--- src/rtl/buf_port_arbiter_if.sv ---
// Bundle of the AHB-side, flash-FSM-side and buffer-RAM signals around buf_port_arbiter.
// The arbiter uses the slave modport; the requesters and RAM environment use master.
interface buf_port_arbiter_if;
    logic        ahb_req;
    logic        ahb_we;
    logic [7:0]  ahb_addr;
    logic [3:0]  ahb_be;
    logic [31:0] ahb_wdata;
    logic        ahb_gnt;
    logic        ahb_rvalid;
    logic [31:0] ahb_rdata;

    logic        f_req;
    logic        f_we;
    logic [9:0]  f_addr;
    logic [7:0]  f_wdata;
    logic        f_gnt;
    logic        f_rvalid;
    logic [7:0]  f_rdata;
    logic        f_burst;

    logic        ram_cs;
    logic        ram_we;
    logic [7:0]  ram_addr;
    logic [3:0]  ram_be;
    logic [31:0] ram_wdata;
    logic [31:0] ram_rdata;

    modport slave (
        input  ahb_req, ahb_we, ahb_addr, ahb_be, ahb_wdata,
        input  f_req, f_we, f_addr, f_wdata, f_burst,
        input  ram_rdata,
        output ahb_gnt, ahb_rvalid, ahb_rdata,
        output f_gnt, f_rvalid, f_rdata,
        output ram_cs, ram_we, ram_addr, ram_be, ram_wdata
    );

    modport master (
        output ahb_req, ahb_we, ahb_addr, ahb_be, ahb_wdata,
        output f_req, f_we, f_addr, f_wdata, f_burst,
        output ram_rdata,
        input  ahb_gnt, ahb_rvalid, ahb_rdata,
        input  f_gnt, f_rvalid, f_rdata,
        input  ram_cs, ram_we, ram_addr, ram_be, ram_wdata
    );
endinterface

--- src/rtl/buf_port_arbiter.sv ---
// Two-port arbiter in front of a single-port 256x32 buffer RAM: AHB word port vs. flash-FSM
// byte port, round-robin normally, flash-priority with bounded AHB starvation during bursts.
module buf_port_arbiter #(
    parameter int STARVE_MAX = 4
) (
    input  logic          HCLK,
    input  logic          HRESETn,
    buf_port_arbiter_if.slave bus
);

    localparam int            CW         = (STARVE_MAX < 1) ? 1 : $clog2(STARVE_MAX + 1);
    localparam logic [CW-1:0] STARVE_LIM = CW'(STARVE_MAX);
    localparam logic [0:0]    LAST_AHB   = 1'b0;
    localparam logic [0:0]    LAST_MFSM  = 1'b1;

    logic [0:0]    last_grant_q, last_grant_d;
    logic [CW-1:0] starve_q, starve_d;
    logic          ahb_pend_q, ahb_pend_d;
    logic          f_pend_q, f_pend_d;
    logic [1:0]    f_lane_q, f_lane_d;
    logic [31:0]   ahb_hold_q, ahb_hold_d;
    logic [7:0]    f_hold_q, f_hold_d;

    logic          ahb_gnt;
    logic          f_gnt;
    logic [7:0]    f_lane_data;

    // Grants are held off while reset is asserted so every RAM-facing output reads zero.
    always_comb begin
        ahb_gnt = 1'b0;
        f_gnt   = 1'b0;
        if (HRESETn) begin
            if (bus.ahb_req && bus.f_req) begin
                if (bus.f_burst) begin
                    if (starve_q == STARVE_LIM) ahb_gnt = 1'b1;
                    else                        f_gnt   = 1'b1;
                end else if (last_grant_q == LAST_MFSM) begin
                    ahb_gnt = 1'b1;
                end else begin
                    f_gnt = 1'b1;
                end
            end else begin
                ahb_gnt = bus.ahb_req;
                f_gnt   = bus.f_req;
            end
        end
    end

    always_comb begin
        bus.ram_cs    = ahb_gnt | f_gnt;
        bus.ram_we    = 1'b0;
        bus.ram_addr  = 8'h00;
        bus.ram_be    = 4'h0;
        bus.ram_wdata = 32'h0;
        if (ahb_gnt) begin
            bus.ram_we    = bus.ahb_we;
            bus.ram_addr  = bus.ahb_addr;
            bus.ram_be    = bus.ahb_we ? bus.ahb_be : 4'h0;
            bus.ram_wdata = bus.ahb_wdata;
        end else if (f_gnt) begin
            bus.ram_we    = bus.f_we;
            bus.ram_addr  = bus.f_addr[9:2];
            bus.ram_be    = bus.f_we ? (4'b0001 << bus.f_addr[1:0]) : 4'h0;
            bus.ram_wdata = {4{bus.f_wdata}};
        end
    end

    always_comb begin
        case (f_lane_q)
            2'd0:    f_lane_data = bus.ram_rdata[7:0];
            2'd1:    f_lane_data = bus.ram_rdata[15:8];
            2'd2:    f_lane_data = bus.ram_rdata[23:16];
            default: f_lane_data = bus.ram_rdata[31:24];
        endcase
    end

    // The starve count only means something while a burst is starving a waiting AHB request.
    always_comb begin
        last_grant_d = last_grant_q;
        if (ahb_gnt)    last_grant_d = LAST_AHB;
        else if (f_gnt) last_grant_d = LAST_MFSM;

        starve_d = starve_q;
        if (ahb_gnt || !bus.ahb_req || !bus.f_burst) starve_d = '0;
        else if (f_gnt && (starve_q < STARVE_LIM))    starve_d = starve_q + 1'b1;

        ahb_pend_d = ahb_gnt & ~bus.ahb_we;
        f_pend_d   = f_gnt & ~bus.f_we;
        f_lane_d   = f_gnt ? bus.f_addr[1:0] : f_lane_q;
        ahb_hold_d = ahb_pend_q ? bus.ram_rdata : ahb_hold_q;
        f_hold_d   = f_pend_q ? f_lane_data : f_hold_q;
    end

    always_comb begin
        bus.ahb_gnt    = ahb_gnt;
        bus.f_gnt      = f_gnt;
        bus.ahb_rvalid = ahb_pend_q;
        bus.f_rvalid   = f_pend_q;
        bus.ahb_rdata  = ahb_pend_q ? bus.ram_rdata : ahb_hold_q;
        bus.f_rdata    = f_pend_q ? f_lane_data : f_hold_q;
    end

    always_ff @(posedge HCLK or negedge HRESETn) begin
        if (!HRESETn) begin
            last_grant_q <= LAST_MFSM;
            starve_q     <= '0;
            ahb_pend_q   <= 1'b0;
            f_pend_q     <= 1'b0;
            f_lane_q     <= 2'd0;
            ahb_hold_q   <= 32'h0;
            f_hold_q     <= 8'h00;
        end else begin
            last_grant_q <= last_grant_d;
            starve_q     <= starve_d;
            ahb_pend_q   <= ahb_pend_d;
            f_pend_q     <= f_pend_d;
            f_lane_q     <= f_lane_d;
            ahb_hold_q   <= ahb_hold_d;
            f_hold_q     <= f_hold_d;
        end
    end

endmodule

--- src/flat_wrapper.sv ---
// flat-port wrapper written by rule: the top's interface ports become plain ports
module buf_port_arbiter_flat 
#(
    parameter int STARVE_MAX = 4
)
  (HCLK, HRESETn, bus_ahb_req, bus_ahb_we, bus_ahb_addr, bus_ahb_be, bus_ahb_wdata, bus_f_req, bus_f_we, bus_f_addr, bus_f_wdata, bus_f_burst, bus_ram_rdata, bus_ahb_gnt, bus_ahb_rvalid, bus_ahb_rdata, bus_f_gnt, bus_f_rvalid, bus_f_rdata, bus_ram_cs, bus_ram_we, bus_ram_addr, bus_ram_be, bus_ram_wdata);
  buf_port_arbiter_if bus_i ();
  input  logic HCLK;
  input  logic HRESETn;
  input wire logic [$bits(bus_i.ahb_req)-1:0] bus_ahb_req;
  input wire logic [$bits(bus_i.ahb_we)-1:0] bus_ahb_we;
  input wire logic [$bits(bus_i.ahb_addr)-1:0] bus_ahb_addr;
  input wire logic [$bits(bus_i.ahb_be)-1:0] bus_ahb_be;
  input wire logic [$bits(bus_i.ahb_wdata)-1:0] bus_ahb_wdata;
  input wire logic [$bits(bus_i.f_req)-1:0] bus_f_req;
  input wire logic [$bits(bus_i.f_we)-1:0] bus_f_we;
  input wire logic [$bits(bus_i.f_addr)-1:0] bus_f_addr;
  input wire logic [$bits(bus_i.f_wdata)-1:0] bus_f_wdata;
  input wire logic [$bits(bus_i.f_burst)-1:0] bus_f_burst;
  input wire logic [$bits(bus_i.ram_rdata)-1:0] bus_ram_rdata;
  output wire logic [$bits(bus_i.ahb_gnt)-1:0] bus_ahb_gnt;
  output wire logic [$bits(bus_i.ahb_rvalid)-1:0] bus_ahb_rvalid;
  output wire logic [$bits(bus_i.ahb_rdata)-1:0] bus_ahb_rdata;
  output wire logic [$bits(bus_i.f_gnt)-1:0] bus_f_gnt;
  output wire logic [$bits(bus_i.f_rvalid)-1:0] bus_f_rvalid;
  output wire logic [$bits(bus_i.f_rdata)-1:0] bus_f_rdata;
  output wire logic [$bits(bus_i.ram_cs)-1:0] bus_ram_cs;
  output wire logic [$bits(bus_i.ram_we)-1:0] bus_ram_we;
  output wire logic [$bits(bus_i.ram_addr)-1:0] bus_ram_addr;
  output wire logic [$bits(bus_i.ram_be)-1:0] bus_ram_be;
  output wire logic [$bits(bus_i.ram_wdata)-1:0] bus_ram_wdata;
  assign bus_i.ahb_req = bus_ahb_req;
  assign bus_i.ahb_we = bus_ahb_we;
  assign bus_i.ahb_addr = bus_ahb_addr;
  assign bus_i.ahb_be = bus_ahb_be;
  assign bus_i.ahb_wdata = bus_ahb_wdata;
  assign bus_i.f_req = bus_f_req;
  assign bus_i.f_we = bus_f_we;
  assign bus_i.f_addr = bus_f_addr;
  assign bus_i.f_wdata = bus_f_wdata;
  assign bus_i.f_burst = bus_f_burst;
  assign bus_i.ram_rdata = bus_ram_rdata;
  assign bus_ahb_gnt = bus_i.ahb_gnt;
  assign bus_ahb_rvalid = bus_i.ahb_rvalid;
  assign bus_ahb_rdata = bus_i.ahb_rdata;
  assign bus_f_gnt = bus_i.f_gnt;
  assign bus_f_rvalid = bus_i.f_rvalid;
  assign bus_f_rdata = bus_i.f_rdata;
  assign bus_ram_cs = bus_i.ram_cs;
  assign bus_ram_we = bus_i.ram_we;
  assign bus_ram_addr = bus_i.ram_addr;
  assign bus_ram_be = bus_i.ram_be;
  assign bus_ram_wdata = bus_i.ram_wdata;
  buf_port_arbiter #(.STARVE_MAX(STARVE_MAX)) u_core (.HCLK(HCLK), .HRESETn(HRESETn), .bus(bus_i));
endmodule
--- config.mk ---
export PLATFORM = ihp-sg13g2
export DESIGN_NAME = buf_port_arbiter_flat
export DESIGN_NICKNAME = d
export VERILOG_FILES = /design/src/rtl/buf_port_arbiter_if.sv /design/src/rtl/buf_port_arbiter.sv /design/src/flat_wrapper.sv
export SDC_FILE = /design/constraint.sdc
export NUM_CORES = 1
export LEC_CHECK = 0
export BUFFER_PORTS_ARGS = -buffer_cell sg13g2_buf_2
export CORE_UTILIZATION = 31
export DETAILED_ROUTE_END_ITERATION = 7
export GPL_TIMING_DRIVEN = 0
export HOLD_SLACK_MARGIN = 0.02
export PLACE_DENSITY = 0.65
export SYNTH_ARGS = -nofsm -noshare
export SYNTH_HDL_FRONTEND = slang
export SYNTH_SLANG_ARGS = --single-unit
--- constraint.sdc ---
create_clock -name HCLK -period 1.4 [get_ports HCLK]
set_input_delay 0.28 -clock HCLK [delete_from_list [all_inputs] [get_ports HCLK]]
set_output_delay 0.28 -clock HCLK [all_outputs]
set_load 0.02 [all_outputs]
* Word level (Yosys, flattened, before mapping) *
Index checks and enable logic that the tools add are counted.

storage, ports and cells
  output and inout bits = 90
  register bits = 48
  logic and storage cells = 54

cells by class
  mux-type cells = 27
  add/subtract/negate cells = 1
  equal/unequal tests = 3
  shift-type cells = 1
  order comparisons = 1
  reductions and logical operators = 9
  bitwise gates (word level) = 5

operators by type and width
  operator                                             number
  2-to-1 mux 32 bit                                    3
  2-to-1 mux 8 bit                                     3
  one-hot mux 8 bit (3 select lines)                   1
  2-to-1 mux 4 bit                                     4
  2-to-1 mux 1 bit                                     14
  2-to-1 mux 3 bit                                     2
  nonzero test 2 bit                                   2
  << shifter 1 x 2 -> 4 bit, first input constant      1
  adder 3 x 1 -> 3 bit, second input constant          1
  equality test 3 bit, second input constant           1
  < comparator 3 bit, second input constant            1
  AND 1 bit                                            2
  equality test 2 x 1 -> 1 bit, second input constant  1
  equality test 2 bit, second input constant           1
  logical AND 1 bit                                    2
  zero test 1 bit                                      2
  zero test 2 bit                                      1
  logical OR 1 bit                                     2
  inverter 1 bit                                       2
  bitwise OR 1 bit                                     1

* Depth between registers and ports, before layout *
Gate-level depths: netlist of the first run.

  depth in word-level cells = 8
  mapped depth = 7

* Least setup slack after synthesis of the first run *
OpenSTA, ideal clock, no wires.

  path type = input port to output port
  start point = input bus_f_burst
  end point = output bus_ram_wdata[14]
  path buffers = 3
  stages = 7
  required time = 1.120 ns
  setup slack = 0.159 ns
  data arrival time = 0.961 ns
  cells stage by stage = nor2_1 a21oi_1 a21o_1 buf_4 buf_16 buf_16 o21ai_1

on the way
  cells in the longest elaborated chain, start to end = 5
  elaborated cells on any way between the ends = 8
  those cells by class = 8 x mux

ends and longest elaborated chain
  item                   line                    RTL
  start: declaration     flat_wrapper.sv:19      input wire logic [$bits(bus_i.f_burst)-1:0] bus_f_burst;
  2-to-1 mux 1 bit       buf_port_arbiter.sv:34  if (bus.f_burst) begin
  2-to-1 mux 1 bit       buf_port_arbiter.sv:33  if (bus.ahb_req && bus.f_req) begin
  2-to-1 mux 1 bit       buf_port_arbiter.sv:32  if (HRESETn) begin
  2-to-1 mux 32 bit      buf_port_arbiter.sv:60  end else if (f_gnt) begin
  2-to-1 mux 32 bit (*)  buf_port_arbiter.sv:55  if (ahb_gnt) begin
  end: declaration       flat_wrapper.sv:31      output wire logic [$bits(bus_i.ram_wdata)-1:0] bus_ram_wdata;

Mark *: on every way between the ends. The rest lies on a longest branch, timed or not.

* Final worst setup path of the first run *
  start point = register u_core.starve_q[0]
  end point = output bus_ram_wdata[31]

on the way
  cells in the longest elaborated chain, start to end = 7
  elaborated cells on any way between the ends = 11
  those cells by class = 1 x eq/ne; 10 x mux

ends and longest elaborated chain
  item                      line                     RTL
  start: declaration        buf_port_arbiter.sv:17   logic [CW-1:0] starve_q, starve_d;
  start signal: assignment  buf_port_arbiter.sv:114  starve_q <= starve_d;
  equality test 3 bit (*)   buf_port_arbiter.sv:35   if (starve_q == STARVE_LIM) ahb_gnt = 1'b1;
  2-to-1 mux 1 bit          buf_port_arbiter.sv:35
  2-to-1 mux 1 bit          buf_port_arbiter.sv:34
  2-to-1 mux 1 bit          buf_port_arbiter.sv:33
  2-to-1 mux 1 bit          buf_port_arbiter.sv:32
  2-to-1 mux 32 bit         buf_port_arbiter.sv:60
  2-to-1 mux 32 bit (*)     buf_port_arbiter.sv:55

Marks and branches as above.

==> results by group, run 1 <==
Global route
  • Pin count of the biggest net entering global routing: 9
  • Via count of the first global-routing pass: 3010
  • Total gr overflow: 0
  • First-pass GRT wire length: about 23 mm
  • Number of antenna violations at the first check in global routing: 0
  • Global-route usage over all layers: 0.0795

Timing
  • Achievable frequency: approximately 620 MHz
  • Number of max-slew violations in the final report: 0
  • Worst slew margin: 0.908
  • Final hold violation count: 0
  • Worst-margin pin slew: approximately 230 ps
  • Setup clock skew after layout: around 4.8 ps
  • Max-fanout violation count: 0
  • Worst Slack Setup Final: -205 ps
  • Min cycle time layout: 1600 ps
  • Unrepaired setup endpoints after global routing: true
  • Setup violation total in the final timing report: 46
  • Period utilisation layout: 1.15
  • Setup TNS: -6880 ps

Route
  • Avg Vias per Cell: roughly 5.4
  • DRC: 0
  • Initial DRC Count: between 100 and 150
  • Total via count in the routed design: roughly 2800
  • Pre-antenna DRT Iters: 4
  • Number of routed nets with antenna violations: 0
  • Final WL: approximately 16 mm
  • Routed length per placed instance: between 30 and 40 um

Worst setup path
  • Crit. End Element: primary output
  • Critical path fanouts, max: 5
  • Worst path slowest cell: sg13g2_dfrbpq_2
  • Crit path largest cell delay: roughly 200 ps
  • Library cell appearing most often on the critical path: sg13g2_buf_16
  • Startpoint type of the worst setup path: flop
  • Critical path data required time: 1120 ps
  • Worst path cell trace: nor2_2 -> a21oi_2 -> a21o_2 -> buf_16 -> buf_16 -> buf_2 -> buf_16 -> o21ai_1 -> buf_2
  • Setup Crit Path Kind: reg2out
  • Cell type group with the largest total delay on the critical path: buffers and inverters
  • Data arrival time at the worst-slack endpoint: approximately 1300 ps
  • Worst Path Buf+Inv: 5

Synthesis
  • Post-synth top area cell: sg13g2_dfrbpq_1
  • Distinct cell type count after synthesis: 23
  • Sequential fraction of the synthesis area: 0.477
  • Cell Area, Synth: between 4000 and 5000 um2
  • Count of warnings emitted by yosys: 1
  • Most area-consuming cells after synthesis: sg13g2_dfrbpq_1, sg13g2_mux2_1, sg13g2_o21ai_1, sg13g2_mux4_1, sg13g2_inv_1
  • Number of synthesized register bits: 48
  • Area share of the leading cell type in the synthesized netlist: 0.477
  • Synth Flop Type: sg13g2_dfrbpq_1
  • Post-Synthesis Net Count: 365
  • Post-Syn Instances: 264
  • Average instance area after synthesis: around 19 um2

Floorplan
  • Number of I/O pins: approximately 190
  • Core Box Area: between 15000 and 20000 um2
  • Die area: between 20000 and 30000 um2
  • Horiz. Die Dim: roughly 160 um
  • Row count: 32
  • Initial Util: 0.324
  • Number of well taps: 0
  • Chip Height: about 160 um

Clocking
  • TritonCTS clock tree: built
  • Clock transition time at the flip-flop clock pins of the worst setup and hold paths: about 40 ps
  • Clock insertion delay at the later pin of the skew report: approximately 230 ps
  • Num CTS Buffers: 9
  • Clock tree root buffer cell: sg13g2_buf_4
  • H-tree depth: 3
  • Maximum buffer depth of the clock tree: 2
  • Hold buffer count at cts: 0
  • Count of clock tree sinks: 48

Finish
  • Ratio of cells with drive above 1 in the final layout: 0.494
  • Antenna Diode Count: 0
  • Layout-stage area growth over the synthesis result: 56.3%
  • Non-Filler Instances: 508
  • Layout net count: ~600

Power and ir drop
  • Share of power burned in the clock network: 0.127
  • Pleak: 532 nW
  • Combinational share of power: 0.313
  • Cell-internal power: roughly 3.1 mW
  • Share of total power in sequential cells: 0.560
  • Net switching power of the design: roughly 1000 uW
  • Switching share of power: 0.238
  • Worst vdd rail ir drop: approximately 11000 uV
  • Cell Pwr Density: 537 nW/um2

Placement
  • Hpwl dp: 13.0 mm
  • Port Buffers: 190
  • Post-placement cell count: 476
  • GP Congestion: 0.631

Run
  • Maxcap violations: 0

Run status
  • Violations in the final reports: negative setup slack
  • Outcome: finished, violations left

Worst hold path
  • Hold Crit Class: in2reg
[worst reg2reg max path: stages (launching register included)]
cell and delay, ps:
sg13g2_dfrbpq_2 200, sg13g2_nor2_2 90, sg13g2_buf_1 100, sg13g2_nand4_1 90, sg13g2_buf_2 130, sg13g2_buf_8 90
sg13g2_and2_2 90, sg13g2_buf_1 90, sg13g2_mux2_1 130
[Yosys cell counts, types with 2 or more instances]
library cell	instances
sg13g2_dfrbpq_1	48
sg13g2_buf_4	4
sg13g2_inv_1	47
sg13g2_and2_1	2
sg13g2_a21oi_1	5
sg13g2_nand3_1	19
sg13g2_buf_1	5
sg13g2_o21ai_1	47
sg13g2_nand2_1	6
sg13g2_nor2_1	3
sg13g2_buf_16	3
sg13g2_buf_2	5
sg13g2_a21o_1	2
sg13g2_mux4_1	8
sg13g2_nor2b_1	3
sg13g2_nand4_1	7
sg13g2_mux2_1	44
[sequential cells by signal, summed over array words and instances, names as in the netlist]
register	cells
u_core.bus.ahb_rvalid	1
u_core.starve_q	3
u_core.ahb_hold_q	32
u_core.last_grant_q	1
u_core.bus.f_rvalid	1
u_core.f_lane_q	2
u_core.f_hold_q	8
[power by group through the flow]
| stage | combinational, mW | clock [mW] | sequential, mW |
|---|---|---|---|
| detailed placement | 1.20 | 0 | 2.33 |
| CTS | 1.28 | 0.539 | 2.30 |
| floorplan | 0.671 | 0 | 2.31 |
| global placement | 1.17 | 0 | 2.32 |
| global route | 1.38 | 0.591 | 2.33 |
| finish | 1.29 | 0.525 | 2.31 |
[cell usage in the layout, fill, tap and decap left out, types with 6 or more instances in the layout]
cell / synthesis / final
sg13g2_buf_2: 5 / 197
sg13g2_o21ai_1: 47 / 47
sg13g2_inv_1: 47 / 46
sg13g2_mux2_1: 44 / 43
sg13g2_dfrbpq_1: 48 / 42
sg13g2_buf_1: 5 / 26
sg13g2_nand3_1: 19 / 19
sg13g2_buf_4: 4 / 15
sg13g2_buf_16: 3 / 13
sg13g2_buf_8: 1 / 11
sg13g2_mux4_1: 8 / 8
sg13g2_nand4_1: 7 / 7
sg13g2_dfrbpq_2: 0 / 6
[final timing paths]
check,start,endpoint,slack (ps),cells past startpoint
worst min-delay path,bus_ahb_we,u_core.bus.ahb_rvalid$_DFF_PN0_,210,2
min in group asynchronous,HRESETn,u_core.f_hold_q[7]$_DFF_PN0_,230,1
worst max-delay path,u_core.starve_q[0]$_DFFE_PN0P_,bus_ram_wdata[31],-200,9
worst min register to register,u_core.ahb_hold_q[17]$_DFF_PN0_,u_core.ahb_hold_q[17]$_DFF_PN0_,320,1
worst max register to register,u_core.starve_q[0]$_DFFE_PN0P_,u_core.f_lane_q[0]$_DFFE_PN0P_,280,8
max in group asynchronous,HRESETn,u_core.f_hold_q[1]$_DFF_PN0_,500,4
[metal layers]
metal | track usage | wire length, um | vias up
Metal5 | 0 | 12 | -
Metal4 | 0 | 283 | 2
Metal3 | 0.151 | 8570 | 50
Metal2 | 0.168 | 6800 | 1272
Metal1 | - | - | 1444
[stage by stage]
step	setup slack [ps]	utilization	hold WS, ps	instance area (um2)	power, mW
6_report	-205	0.506	214	7700	4.13
5_1_grt	-288	0.506	201	7700	4.30
4_1_cts	-206	0.503	211	7650	4.12
3_5_place_dp	-860	0.448	291	6810	3.53
3_3_place_gp	-649	0.437	291	6650	3.49
2_1_floorplan	159	-	276	4930	2.98
[area by class of cell]
cell class / count / area (um2)
Timing Repair Buffer: 241 / 2630
Buffer: 12 / 283
Inverter: 47 / 258
Sequential cell: 48 / 2360
Clock buffer: 9 / 131
Multi-Input combinational cell: 151 / 2040
Fill cell: 890 / 7510
[cell families after synthesis]
logic type | synth area share
compound gates | 0.106
buf+inv | 0.113
flops | 0.477
mux | 0.224
simple gates | 0.0799
[repair_timing]
item	in CTS	in global routing
endpoints found under the hold margin	0	0
pin swaps	21	11
setup endpoints to repair	81	79
gates resized for setup	69	14
setup buffers	32	3
(Power assumes the default switching activity.)
==> run 2, diff against run 1 <==
CORE_UTILIZATION = 49   (was 31)
PLACE_DENSITY = unset   (was 0.65)
PLACE_DENSITY_LB_ADDON = 0.12   (was unset)
==> run 2 against run 1 <==
  * Maximum frequency shrank 1.4%
  * Largest power group unchanged
  * Sequential power is essentially flat
  * Die area shrank 29%
  * Clock skew shrank 1.2 ps
  * The run still ends with negative setup slack unresolved
  * Via count grew 4.7%
  * Global-route usage grew 3.3 points
  * Critical endpoint is now bus_ram_wdata[25]
==> results by group, run 2 (synthesis results as in run 1) <==
Clocking
  • TritonCTS clock tree: built (unchanged)
  • Num CTS Buffers: 9 (unchanged)
  • Clock tree root buffer cell: sg13g2_buf_4 (unchanged)
  • Maximum buffer depth of the clock tree: 2 (unchanged)
  • H-tree depth: 3 (unchanged)
  • Hold buffer count at cts: 0 (unchanged)
  • Clock insertion delay at the later pin of the skew report: 230 ps (about the same)
  • Clock transition time at the flip-flop clock pins of the worst setup and hold paths: 50 ps (was 40 ps)
  • Count of clock tree sinks: 48 (unchanged)

Power and ir drop
  • Share of power burned in the clock network: 0.127 (about the same)
  • Combinational share of power: 0.316 (was 0.313)
  • Overall power: 4.16 mW (was 4.13 mW)
  • Pleak: 201 nW (was 532 nW)
  • Share of total power in sequential cells: 0.557 (was 0.560)
  • Cell Pwr Density: 519 nW/um2 (was 537 nW/um2)
  • Cell-internal power: 3.16 mW (was 3.15 mW)
  • Net switching power of the design: 991 uW (was 984 uW)
  • Worst vdd rail ir drop: 7140 uV (was 11400 uV)
  • Switching share of power: 0.239 (was 0.238)

Timing
  • Setup violation total in the final timing report: 47 (was 46)
  • Number of max-slew violations in the final report: 0 (unchanged)
  • Unrepaired setup endpoints after global routing: true (unchanged)
  • Min cycle time layout: 1630 ps (was 1600 ps)
  • Max-fanout violation count: 0 (unchanged)
  • Worst-margin pin slew: 293 ps (was 230 ps)
  • Worst slew margin: 0.883 (was 0.908)
  • Period utilisation layout: 1.16 (was 1.15)
  • Setup clock skew after layout: 3.55 ps (was 4.77 ps)
  • Worst Slack Setup Final: -228 ps (was -205 ps)
  • Achievable frequency: 614 MHz (was 623 MHz)
  • Final hold violation count: 0 (unchanged)

Worst setup path
  • Critical path launch point: u_core.starve_q[2]$_DFFE_PN0P_ (was u_core.starve_q[0]$_DFFE_PN0P_)
  • Data arrival time at the worst-slack endpoint: 1350 ps (was 1320 ps)
  • Critical path fanouts, max: 4 (was 5)
  • Destination of the worst register-to-register timing path: u_core.f_lane_q[0]$_DFFE_PN0P_ (unchanged)
  • Crit. End Element: primary output (unchanged)
  • Worst reg2reg path depth: 9 (was 8)
  • Startpoint of the worst-slack reg-to-reg timing path: u_core.starve_q[0]$_DFFE_PN0P_ (unchanged)
  • Startpoint type of the worst setup path: flop (unchanged)
  • Setup Crit Path Kind: reg2out (unchanged)
  • Worst reg2reg setup slack: 180 ps (was 280 ps)
  • Critical path data required time: 1120 ps (about the same)

Floorplan
  • Horiz. Die Dim: 135 um (was 161 um)
  • Die area: 18300 um2 (was 25900 um2)
  • Core Box Area: 9810 um2 (was 15200 um2)
  • Number of well taps: 0 (unchanged)
  • Row count: 26 (was 32)
  • Chip Height: 135 um (was 161 um)
  • Number of I/O pins: 191 (unchanged)
  • Initial Util: 0.502 (was 0.324)

Global route
  • Global-route usage over all layers: 0.112 (was 0.0795)
  • Number of antenna violations at the first check in global routing: 0 (unchanged)
  • Total gr overflow: 0 (unchanged)
  • Pin count of the biggest net entering global routing: 9 (unchanged)
  • First-pass GRT wire length: 22.2 mm (was 22.5 mm)
  • Via count of the first global-routing pass: 2999 (was 3010)

Finish
  • Register name with the most flops: u_core.ahb_hold_q (unchanged)
  • Top Registers: u_core.ahb_hold_q x32, u_core.f_hold_q x8, u_core.starve_q x3 (unchanged)
  • Non-Filler Instances: 510 (was 508)
  • End-of-flow core utilization: 0.816 (was 0.506)
  • Antenna Diode Count: 0 (unchanged)
  • Layout net count: 613 (was 611)
  • Flip-flop count of the largest register after layout: 32 (unchanged)
  • Ratio of cells with drive above 1 in the final layout: 0.500 (was 0.494)
  • Leading cell types in the layout, fill and taps excluded: sg13g2_buf_2, sg13g2_o21ai_1, sg13g2_inv_1, sg13g2_mux2_1, sg13g2_dfrbpq_1 (unchanged)
  • Most common cell after layout, fill and taps aside: sg13g2_buf_2 (unchanged)
  • Layout-stage area growth over the synthesis result: 62.5% (was 56.3%)

Route
  • Routed length per placed instance: 30.8 um (about the same)
  • Avg Vias per Cell: 5.68 (was 5.45)
  • Final WL: 15.7 mm (about the same)
  • Pre-antenna DRT Iters: 4 (unchanged)
  • Metal2 routed wirelength after detailed routing: 7.82 mm (was 6.80 mm)
  • Total via count in the routed design: 2898 (was 2768)
  • Number of routed nets with antenna violations: 0 (unchanged)
  • Metal3 wire length: 7.32 mm (was 8.57 mm)
  • Initial DRC Count: 191 (was 134)
  • Metal4 wire len: 582 um (was 283 um)
  • DRC: 0 (unchanged)

Worst hold path
  • Worst Hold Path Cells: 2 (unchanged)
  • Hold path startpoint: bus_f_we (was bus_ahb_we)
  • End point of the most critical hold path: u_core.bus.f_rvalid$_DFF_PN0_ (was u_core.bus.ahb_rvalid$_DFF_PN0_)
  • Hold Crit Class: in2reg (unchanged)

Placement
  • Post-placement cell count: 476 (unchanged)
  • Post-placement setup slack: -881 ps (was -860 ps)
  • GP Congestion: 0.627 (was 0.631)
  • Port Buffers: 190 (unchanged)
  • Hpwl dp: 12.1 mm (was 13.0 mm)

Run
  • Maxcap violations: 0 (unchanged)

Run status
  • Violations in the final reports: negative setup slack (unchanged)
  • Outcome: finished, violations left (unchanged)
[run 2: cell types whose count changed in the layout (fill, tap and decap cells not counted), moves of 2 or more]
cell	previous run	this run
sg13g2_buf_1	26	21
sg13g2_buf_16	13	20
sg13g2_buf_4	15	13
sg13g2_buf_8	11	13
[run 2: worst max-delay path by stage]
stage | to | depth (start not counted) | slack [ps]
floorplan | bus_ram_wdata[14] | 7 | 160
global placement | bus_ram_be[2] | 7 | -580
detailed placement | bus_ram_wdata[4] | 11 | -880
CTS | bus_ram_wdata[15] | 10 | -170
global route | bus_ram_wdata[25] | 10 | -300
finish | bus_ram_wdata[25] | 10 | -230
[run 2: area by class of cell]
cell class | instances | area [um2]
multi-input cells | 151 | 2030
clock buffers | 9 | 131
repair buffers | 239 | 2810
inverters | 47 | 269
flip-flops and latches | 48 | 2360
fillers | 361 | 1810
plain buffers | 16 | 403
[run 2: per-stage QoR]
stage	TNS [ps]	cell area [um2]	hold slack, ps
final	-7430	8000	213
after global routing	-11560	8000	201
after CTS	-4650	7860	205
after detailed placement	-38810	6810	305
after global placement	-26200	6650	289
after floorplan	0	4930	276
[run 2: repair_timing]
item | 4_1_cts | 5_1_grt
resized for setup | 89 | 19
setup buffers | 26 | 6
pin swaps | 27 | 17
setup endpoints to repair | 87 | 79
[run 2: power groups by stage]
stage	sequential (mW)	combinational [mW]	clock [mW]
6_report	2.31	1.31	0.527
5_1_grt	2.33	1.40	0.585
4_1_cts	2.31	1.29	0.529
3_5_place_dp	2.33	1.18	0
3_3_place_gp	2.32	1.15	0
2_1_floorplan	2.31	0.671	0
[run 2: critical path, stage by stage (launching register included)]
cell	delay, ps
sg13g2_dfrbpq_2	190
sg13g2_and2_1	100
sg13g2_a21oi_2	60
sg13g2_a21o_1	140
sg13g2_buf_8	90
sg13g2_buf_16	70
sg13g2_buf_16	80
sg13g2_buf_16	70
sg13g2_buf_8	70
sg13g2_o21ai_1	100
sg13g2_buf_2	130
[run 2: layer usage]
metal	share of wire	vias up	track usage
Metal4	0.037	0	0.00155
Metal1	-	1448	-
Metal3	0.47	86	0.181
Metal2	0.50	1364	0.278
Metal5	0	-	0
==> run 3, diff against run 2 <==
REMOVE_ABC_BUFFERS = 1   (was unset)
==> run 3 against run 2 <==
  * The flow still finishes with violations (negative setup slack)
  * Wire length decreased by 8.9%
  * Sequential power about the same
  * Core utilization is 5.7 points lower
  * Clock skew up 5.3 ps
  * Register-to-register slack got worse by 70 ps
  * Critical endpoint is now bus_ram_wdata[7]
==> results by group, run 3 (synthesis results as in run 1) <==
Timing
  • Unrepaired setup endpoints after global routing: true (unchanged)
  • Worst slack on hold paths: 205 ps (was 213 ps)
  • Max-fanout violation count: 0 (unchanged)
  • Worst slew margin: 0.889 (was 0.883)
  • Setup clock skew after layout: 8.85 ps (was 3.55 ps)
  • Period utilisation layout: 1.08 (was 1.16)
  • Final hold violation count: 0 (unchanged)
  • Achievable frequency: 660 MHz (was 614 MHz)
  • Min cycle time layout: 1510 ps (was 1630 ps)
  • Number of max-slew violations in the final report: 0 (unchanged)
  • Worst Slack Setup Final: -115 ps (was -228 ps)
  • Setup violation total in the final timing report: 45 (was 47)
  • Worst-margin pin slew: 280 ps (was 293 ps)

Power and ir drop
  • Share of total power in sequential cells: 0.570 (was 0.557)
  • Switching share of power: 0.236 (was 0.239)
  • Share of power burned in the clock network: 0.128 (was 0.127)
  • Overall power: 4.06 mW (was 4.16 mW)
  • Combinational share of power: 0.302 (was 0.316)
  • Worst vdd rail ir drop: 4330 uV (was 7140 uV)
  • Net switching power of the design: 959 uW (was 991 uW)
  • Cell-internal power: 3.10 mW (was 3.16 mW)
  • Cell Pwr Density: 546 nW/um2 (was 519 nW/um2)
  • Pleak: 215 nW (was 201 nW)

Route
  • Metal4 wire len: 323 um (was 582 um)
  • Initial DRC Count: 226 (was 191)
  • Metal3 wire length: 7.17 mm (was 7.32 mm)
  • Total via count in the routed design: 2709 (was 2898)
  • Routed length per placed instance: 28.6 um (was 30.8 um)
  • Final WL: 14.3 mm (was 15.7 mm)
  • Avg Vias per Cell: 5.42 (was 5.68)
  • Pre-antenna DRT Iters: 4 (unchanged)
  • Metal2 routed wirelength after detailed routing: 6.83 mm (was 7.82 mm)
  • DRC: 0 (unchanged)
  • Number of routed nets with antenna violations: 0 (unchanged)

Clocking
  • Clock transition time at the flip-flop clock pins of the worst setup and hold paths: 40 ps (was 50 ps)
  • TritonCTS clock tree: built (unchanged)
  • Maximum buffer depth of the clock tree: 2 (unchanged)
  • Clock insertion delay at the later pin of the skew report: 230 ps (about the same)
  • H-tree depth: 3 (unchanged)
  • Hold buffer count at cts: 0 (unchanged)
  • Clock tree root buffer cell: sg13g2_buf_4 (unchanged)
  • Num CTS Buffers: 9 (unchanged)
  • Count of clock tree sinks: 48 (unchanged)

Finish
  • Leading cell types in the layout, fill and taps excluded: sg13g2_buf_2, sg13g2_o21ai_1, sg13g2_inv_1, sg13g2_mux2_1, sg13g2_dfrbpq_1 (unchanged)
  • Register name with the most flops: u_core.ahb_hold_q (unchanged)
  • End-of-flow core utilization: 0.759 (was 0.816)
  • Ratio of cells with drive above 1 in the final layout: 0.490 (was 0.500)
  • Layout-stage area growth over the synthesis result: 51.1% (was 62.5%)
  • Top Registers: u_core.ahb_hold_q x32, u_core.f_hold_q x8, u_core.starve_q x3 (unchanged)
  • Layout net count: 603 (was 613)
  • Most common cell after layout, fill and taps aside: sg13g2_buf_2 (unchanged)
  • Non-Filler Instances: 500 (was 510)
  • Flip-flop count of the largest register after layout: 32 (unchanged)
  • Post-route design area: 7440 um2 (was 8000 um2)
  • Antenna Diode Count: 0 (unchanged)

Worst hold path
  • Worst Hold Path Cells: 2 (unchanged)
  • Hold Crit Class: in2reg (unchanged)

Placement
  • Post-placement cell count: 468 (was 476)
  • Hpwl dp: 11.3 mm (was 12.1 mm)
  • Port Buffers: 190 (unchanged)
  • Total placed instance area: 6580 um2 (was 6810 um2)
  • GP Congestion: 0.630 (was 0.627)

Global route
  • Global-route usage over all layers: 0.106 (was 0.112)
  • First-pass GRT wire length: 20.9 mm (was 22.2 mm)
  • Number of antenna violations at the first check in global routing: 0 (unchanged)
  • Via count of the first global-routing pass: 2969 (was 2999)
  • Pin count of the biggest net entering global routing: 9 (unchanged)
  • Total gr overflow: 0 (unchanged)

Floorplan
  • Horiz. Die Dim: 135 um (unchanged)
  • Number of well taps: 0 (unchanged)
  • Die area: 18300 um2 (unchanged)
  • Core Box Area: 9810 um2 (unchanged)
  • Number of I/O pins: 191 (unchanged)
  • Chip Height: 135 um (unchanged)
  • Initial Util: 0.502 (unchanged)
  • Row count: 26 (unchanged)

Worst setup path
  • Startpoint type of the worst setup path: flop (unchanged)
  • Worst path cell trace: nor2_2 -> buf_2 -> a21oi_2 -> a21o_2 -> buf_8 -> buf_16 -> o21ai_1 -> buf_2 (was and2_1 -> a21oi_2 -> a21o_1 -> buf_8 -> buf_16 -> buf_16 -> buf_16 -> buf_8 -> o21ai_1 -> buf_2)
  • Setup Crit Path Kind: reg2out (unchanged)
  • Worst path slowest cell: sg13g2_dfrbpq_2 (unchanged)
  • Data arrival time at the worst-slack endpoint: 1230 ps (was 1350 ps)
  • Critical path fanouts, max: 8 (was 4)
  • Critical path data required time: 1120 ps (about the same)
  • Worst reg2reg path depth: 12 (was 9)
  • Crit. End Element: primary output (unchanged)
  • Library cell appearing most often on the critical path: sg13g2_buf_2 (was sg13g2_buf_16)
  • Crit path largest cell delay: 200 ps (was 190 ps)

Run status
  • Outcome: finished, violations left (unchanged)
  • Violations in the final reports: negative setup slack (unchanged)

Run
  • Maxcap violations: 0 (unchanged)
[run 3: changes by cell type in the layout (fill, tap and decap cells not counted), moves of 3 or more]
cell / change
sg13g2_buf_16: -14
sg13g2_buf_1: +5
sg13g2_a21oi_1: -3
sg13g2_a21oi_2: +3
sg13g2_buf_2: -3
[run 3: worst max-delay path, delay by kind of cell (launching register included)]
kind                   cells  cell delay (ps)
buffers and inverters      4              410
flip-flops                 1              200
AO/OA/AOI/OAI              3              340
AND/OR/NAND/NOR            1               60
[run 3: routing by layer]
metal   track usage  vias to the layer above  part of all wire
Metal5            0                        -                 0
Metal4      0.00310                        0             0.023
Metal3        0.184                       47              0.50
Metal2        0.243                     1235              0.48
Metal1            -                     1427                 -
[run 3: layout make-up]
class                      instances  area [um2]
timing repair buffer             245        2630
fill                             432        2370
multi-input combinational        151        2050
inverter                          47         269
sequential                        48        2360
clock buffer                       9         131
[run 3: worst paths after layout]
check                      slack, ps                             from                               to
setup / recovery                -110   u_core.starve_q[0]$_DFFE_PN0P_                 bus_ram_wdata[7]
hold / removal                   210                         bus_f_we    u_core.bus.f_rvalid$_DFF_PN0_
setup reg to reg                 110   u_core.starve_q[0]$_DFFE_PN0P_   u_core.starve_q[0]$_DFFE_PN0P_
hold reg to reg                  320  u_core.last_grant_q$_DFFE_PN1P_  u_core.last_grant_q$_DFFE_PN1P_
max in group asynchronous        630                          HRESETn     u_core.f_hold_q[0]$_DFF_PN0_
min in group asynchronous        320                          HRESETn   u_core.ahb_hold_q[8]$_DFF_PN0_
[run 3: what timing repair did]
| action | CTS | global route |
|---|---|---|
| setup endpoints to repair | 84 | 68 |
| setup buffers | 27 | 8 |
| pin swaps | 15 | 20 |
| resized for setup | 63 | 24 |
[run 3: through the flow]
step	TNS, ps	worst slack (ps)
floorplan	-9610	-226
global placement	-42660	-789
detailed placement	-22000	-499
CTS	-1210	-59.5
global route	-7430	-208
finish	-3810	-115
[run 3: power groups by stage]
| stage | sequential (mW) | clock [mW] | combinational [mW] |
|---|---|---|---|
| floorplan | 2.34 | 0 | 0.609 |
| global placement | 2.37 | 0 | 1.07 |
| detailed placement | 2.33 | 0 | 1.15 |
| CTS | 2.31 | 0.529 | 1.21 |
| global route | 2.33 | 0.580 | 1.32 |
| finish | 2.31 | 0.521 | 1.23 |
